<file path="src/rtl/alu_secuencial.sv">
// Multi-cycle ANCHO-bit ALU with iterative shift-add multiply and restoring divide.
// Define ALU_BANDERA_V_EN to add the signed-overflow output banderaV.
module alu_secuencial #(
    parameter  int ANCHO = 8,
    localparam int CTR_W = $clog2(ANCHO + 1)
) (
    input  logic                 clk,
    input  logic                 rst,
    input  logic                 inicio,
    input  logic [2:0]           Codigo_OP,
    input  logic [ANCHO-1:0]     Dato0,
    input  logic [ANCHO-1:0]     Dato1,
    output logic                 ocupado,
    output logic                 listo,
    output logic [2*ANCHO-1:0]   Resultado,
    output logic                 banderaA,
    output logic                 banderaB,
    output logic                 banderaE
`ifdef ALU_BANDERA_V_EN
    ,
    output logic                 banderaV
`endif
);

    typedef enum logic [1:0] {REPOSO, CALCULO, FIN} estado_e;
    typedef enum logic [2:0] {
        OP_SUM = 3'b000, OP_RES = 3'b001, OP_PRO = 3'b010, OP_DIV = 3'b011,
        OP_MOD = 3'b100, OP_AND = 3'b101, OP_OR  = 3'b110, OP_XOR = 3'b111
    } op_e;

    estado_e            estado;
    op_e                op_r;
    logic [ANCHO-1:0]   a_r, b_r;
    // alto:bajo is the shared product / remainder:quotient register pair.
    logic [ANCHO-1:0]   alto, bajo;
    logic [CTR_W-1:0]   contador;

    logic [ANCHO:0]     suma, resta, paso_mul, desplazado, paso_div;
    logic [2*ANCHO-1:0] res_fin;
    logic               bandera_a_fin, error_fin, v_fin, arranca_iter;

    // NOTE: every always_comb output gets a default first so no path can infer a latch.
    always_comb begin
        suma          = {1'b0, a_r} + {1'b0, b_r};
        resta         = {1'b0, a_r} - {1'b0, b_r};
        paso_mul      = {1'b0, alto} + (bajo[0] ? {1'b0, a_r} : {(ANCHO+1){1'b0}});
        desplazado    = {alto, bajo[ANCHO-1]};
        paso_div      = desplazado - {1'b0, b_r};
        res_fin       = '0;
        bandera_a_fin = 1'b0;
        error_fin     = 1'b0;
        v_fin         = 1'b0;
        unique case (op_r)
            OP_SUM: begin
                res_fin       = {{(ANCHO-1){1'b0}}, suma};
                bandera_a_fin = suma[ANCHO];
                v_fin = (a_r[ANCHO-1] == b_r[ANCHO-1]) && (suma[ANCHO-1] != a_r[ANCHO-1]);
            end
            OP_RES: begin
                res_fin       = {{ANCHO{1'b0}}, resta[ANCHO-1:0]};
                bandera_a_fin = resta[ANCHO];
                v_fin = (a_r[ANCHO-1] != b_r[ANCHO-1]) && (resta[ANCHO-1] != a_r[ANCHO-1]);
            end
            OP_PRO: res_fin = {alto, bajo};
            OP_DIV: begin
                error_fin = (b_r == '0);
                res_fin   = error_fin ? '1 : {{ANCHO{1'b0}}, bajo};
            end
            OP_MOD: begin
                error_fin = (b_r == '0);
                res_fin   = {{ANCHO{1'b0}}, error_fin ? a_r : alto};
            end
            OP_AND: res_fin = {{ANCHO{1'b0}}, a_r & b_r};
            OP_OR:  res_fin = {{ANCHO{1'b0}}, a_r | b_r};
            OP_XOR: res_fin = {{ANCHO{1'b0}}, a_r ^ b_r};
        endcase
    end

    assign arranca_iter = (Codigo_OP == OP_PRO) ||
                          (((Codigo_OP == OP_DIV) || (Codigo_OP == OP_MOD)) && (Dato1 != '0));

    // NOTE: all state is updated with non-blocking assignments so every register samples pre-edge values.
    always_ff @(posedge clk) begin
        if (rst) begin
            estado    <= REPOSO;
            op_r      <= OP_SUM;
            a_r       <= '0;
            b_r       <= '0;
            alto      <= '0;
            bajo      <= '0;
            contador  <= '0;
            ocupado   <= 1'b0;
            listo     <= 1'b0;
            Resultado <= '0;
            banderaA  <= 1'b0;
            banderaB  <= 1'b0;
            banderaE  <= 1'b0;
`ifdef ALU_BANDERA_V_EN
            banderaV  <= 1'b0;
`endif
        end else begin
            listo <= 1'b0;
            unique case (estado)
                REPOSO: begin
                    if (inicio) begin
                        op_r     <= op_e'(Codigo_OP);
                        a_r      <= Dato0;
                        b_r      <= Dato1;
                        alto     <= '0;
                        bajo     <= (Codigo_OP == OP_PRO) ? Dato1 : Dato0;
                        contador <= '0;
                        ocupado  <= 1'b1;
                        estado   <= arranca_iter ? CALCULO : FIN;
                    end
                end
                CALCULO: begin
                    contador <= contador + 1'b1;
                    if (op_r == OP_PRO) begin
                        alto <= paso_mul[ANCHO:1];
                        bajo <= {paso_mul[0], bajo[ANCHO-1:1]};
                    end else if (!paso_div[ANCHO]) begin
                        alto <= paso_div[ANCHO-1:0];
                        bajo <= {bajo[ANCHO-2:0], 1'b1};
                    end else begin
                        alto <= desplazado[ANCHO-1:0];
                        bajo <= {bajo[ANCHO-2:0], 1'b0};
                    end
                    if (contador == CTR_W'(ANCHO - 1))
                        estado <= FIN;
                end
                FIN: begin
                    Resultado <= res_fin;
                    banderaA  <= bandera_a_fin;
                    // A divide-by-zero never reports zero, even for MOD 0/0.
                    banderaB  <= (res_fin == '0) && !error_fin;
                    banderaE  <= error_fin;
`ifdef ALU_BANDERA_V_EN
                    banderaV  <= v_fin;
`endif
                    listo     <= 1'b1;
                    ocupado   <= 1'b0;
                    estado    <= REPOSO;
                end
                default: estado <= REPOSO;
            endcase
        end
    end

`ifndef ALU_BANDERA_V_EN
    logic unused_v;
    assign unused_v = v_fin;
`endif

endmodule

</file>
<file path="config.mk">
export PLATFORM = ihp-sg13g2
export DESIGN_NAME = alu_secuencial
export DESIGN_NICKNAME = d
export VERILOG_FILES = /design/src/rtl/alu_secuencial.sv
export SDC_FILE = /design/constraint.sdc
export NUM_CORES = 1
export LEC_CHECK = 0
export BUFFER_PORTS_ARGS = -buffer_cell sg13g2_buf_2
export CAP_MARGIN = 20
export CORE_ASPECT_RATIO = 1.5
export CORE_UTILIZATION = 50
export CTS_BUF_LIST = sg13g2_buf_16
export DETAILED_ROUTE_END_ITERATION = 16
export PLACE_DENSITY = 0.72
export SETUP_SLACK_MARGIN = 0.05
export SYNTH_ARGS = -nofsm -noshare
export SYNTH_HDL_FRONTEND = slang
export SYNTH_SLANG_ARGS = --single-unit
</file>
<file path="constraint.sdc">
create_clock -name clk -period 2.8 [get_ports clk]
set_input_delay 0.42 -clock clk [delete_from_list [all_inputs] [get_ports clk]]
set_output_delay 0.42 -clock clk [all_outputs]
set_load 0.1 [all_outputs]
</file>
==> reports/metrics.yaml <==
final_layout:
  drive_gt1_share_pct: 7.07
  final_common_cell: "nand2_1"
  fin_cells: 920
  n_antenna_cell: 0
  area_growth_syn_to_layout_pct: 12.4
  finalInstanceArea_um2: 11500
  nets: 942
  layout_common_cells: "nand2_1 (118), a21oi_1 (104), buf_1 (79), nor2_1 (75), o21ai_1 (63)"
  fill_cells: 1149
setup_path:
  crit_type: "reg2reg"
  crit_fanout: 7
  crit_arrival_ns: 2.22
  startpoint_type: "register"
  cp-end-kind: "register"
  critPathLaunch: "a_r[1]"
  worstSetupEndpoint: "banderaB"
  required_ns: 2.89
  r2r_cells: 11
  r2r-start: "a_r[1]"
  worstReg2RegEnd: "banderaB"
  reg2reg_slack_ns: 0.67
placement:
  hpwl_um: 20100
  dp.cells: 901
  dp_slack_ns: 0.725
  place_area_um2: 10700
  gp_congestion: 0.579
  port_buffers: 42
grt:
  grt_pass1_vias: 5848
  grt_usage_pct: 10.4
  antenna_found_initial: 0
  grt_pass1_wl_um: 38400
  overflow: 0
  grt_max_degree: 17
synth:
  post-synth-top-area-cell: "dfrbpq_1"
  syn_inst: 796
  syn-cell-area_um2: 10200
  avgSynthCellArea_um2: 12.8
  synth_area_leaders: "dfrbpq_1 (30%), a21oi_1 (9.2%), nand2_1 (8.4%)"
  synth_top_area_share_pct: 29.8
  ys_types: 32
  yosysWarnings: 1
  yosysSeqAreaShare_pct: 29.8
  yosys_register_bits: 62
drt:
  via_count: 6225
  drcViolationCount: 0
  postRouteWirelength_um: 24500
  drt-initial-drc-count: 577
  avgViaCountPerCell: 6.77
  wl_per_cell_um: 26.7
  ant_nets: 0
  dr.pass1.iters: 4
die:
  nWellTaps: 0
  num_rows: 45
  pin_count: 43
  dieArea_um2: 31900
  fp.dieH_um: 210
  die_w_um: 152
  core_area_um2: 19800
  start_util_pct: 51.7
power:
  p_total_mw: 3.07
  leakage_nw: 564
  power.density_nw_per_um2: 268
  peakVddDrop_v: 0.00767
clock_network:
  cts_tree: "built"
  cts-root-buf: "buf_16"
  path_clk_slew_ns: 0.02
  cts_resized: 0
  cts_sinks: 62
  cts_buffer_depth: 2
  ctsHoldBuffers: 0
  clk-insertion-delay-late_ns: 0.22
  postCtsSetupBuffers: 0
  numCtsBuffers: 17
  htreeDepth: 4
min_path:
  min_path_type: "reg2reg"
timing:
  fin_skew_ns: 0.0196
  period_needed_ns: 2.13
  clock.fmax_mhz: 469
  finalSetupViolations: 0
  drv_fanout: 1
  rsz0062_at_grt: "false"
  relSlewSlack_pct: 80.1
  finalHoldViolations: 0
  tns_ns: 0
  slew_viol_final: 0
  tightestPinTransition_ns: 0.498
  postLayoutSetupSlackWorst_ns: 0.669
  finalCritPeriodShare_pct: 76.1
outcome:
  violations: "max-fanout violations"
  status: "complete, but fails checks"
job:
  cap_violations: 0
registers in the layout, indices dropped and copies added, names as in the netlist:
name / count
contador: 4
bajo: 8
a_r: 8
Resultado: 16
banderaA: 1
banderaB: 1
ocupado: 1
b_r: 8
op_r: 3
alto: 8
estado: 2
listo: 1
banderaE: 1
stage by stage:
stage | hold slack [ns] | utilization [%]
global placement | 0.280 | 54.1
global route | 0.306 | 58.1
finish | 0.289 | 58.1
CTS | 0.293 | 58.1
floorplan | 0.294 | -
detailed placement | 0.286 | 54.1
per-layer routing:
layer / up-vias / global-route usage [%] / routed length [um] / share of wire [%]
Metal1: 3004 / - / - / -
Metal5: - / 0 / 2 / 0.0081
Metal2: 2834 / 28.2 / 12200 / 50
Metal3: 385 / 13.2 / 9030 / 37
Metal4: 2 / 2.46 / 3310 / 13
power by group:
part           total, mW  internal, mW  switching, mW
Combinational      0.572         0.194          0.378
Sequential          1.31          1.27         0.0385
Clock               1.19         0.875          0.318
Total               3.07          2.34          0.735
how the worst min path moves through the flow:
| stage | startpoint | endpoint | slack (ns) | cells after the start |
|---|---|---|---|---|
| global placement | banderaB | banderaB | 0.28 | 2 |
| finish | banderaA | banderaA | 0.29 | 2 |
| global route | banderaB | banderaB | 0.31 | 2 |
| detailed placement | banderaA | banderaA | 0.29 | 2 |
| floorplan | bajo[2] | bajo[2] | 0.29 | 2 |
| CTS | banderaA | banderaA | 0.29 | 2 |
logic make-up (layout without fill, tap and decap cells):
family / Yosys count / count (layout) / synth area share [%]
compound gates: 218 / 218 / 21.4
xor+xnor: 31 / 31 / 4.41
buf+inv: 101 / 164 / 10.3
flops: 62 / 62 / 29.8
mux: 25 / 25 / 4.44
other cells: 1 / 62 / 0.0711
simple gates: 358 / 358 / 29.6
cell usage after synthesis:
cell	instances
buf_2	7
nand4_1	12
nand3_1	31
a21o_1	12
and4_1	2
or4_1	3
xor2_1	10
inv_2	4
o21ai_1	63
a221oi_1	25
or3_1	2
nand2b_1	20
buf_4	11
a22oi_1	14
dfrbpq_1	62
a21oi_1	104
nand2_1	118
nor3_2	1
nor2b_1	17
tiehi	1
buf_1	44
nor3_1	26
nand3b_1	5
nor2_1	75
and3_1	6
and2_1	13
xnor2_1	21
inv_1	19
or2_1	13
nor4_1	14
mux2_1	25
buf_8	16
area by class of cell:
cell class              instances  area [um2]  area share [%]
multi-input cells             632        6110            53.3
flip-flops and latches         62        3040            26.5
repair buffers                122         963            8.39
clock buffers                  17         771            6.72
tie cells                      62         450            3.92
inverters                      23         132            1.15
clock inverters                 2        10.9          0.0948
worst max-delay path, stage by stage, from the launching register on:
cell	delay, ns
dfrbpq_1	0.20
buf_1	0.16
buf_1	0.16
nor2b_1	0.15
o21ai_1	0.12
a221oi_1	0.27
o21ai_1	0.20
a21oi_1	0.20
o21ai_1	0.11
a221oi_1	0.17
nand4_1	0.17
o21ai_1	0.11
Power figures use the tool's default switching activity.
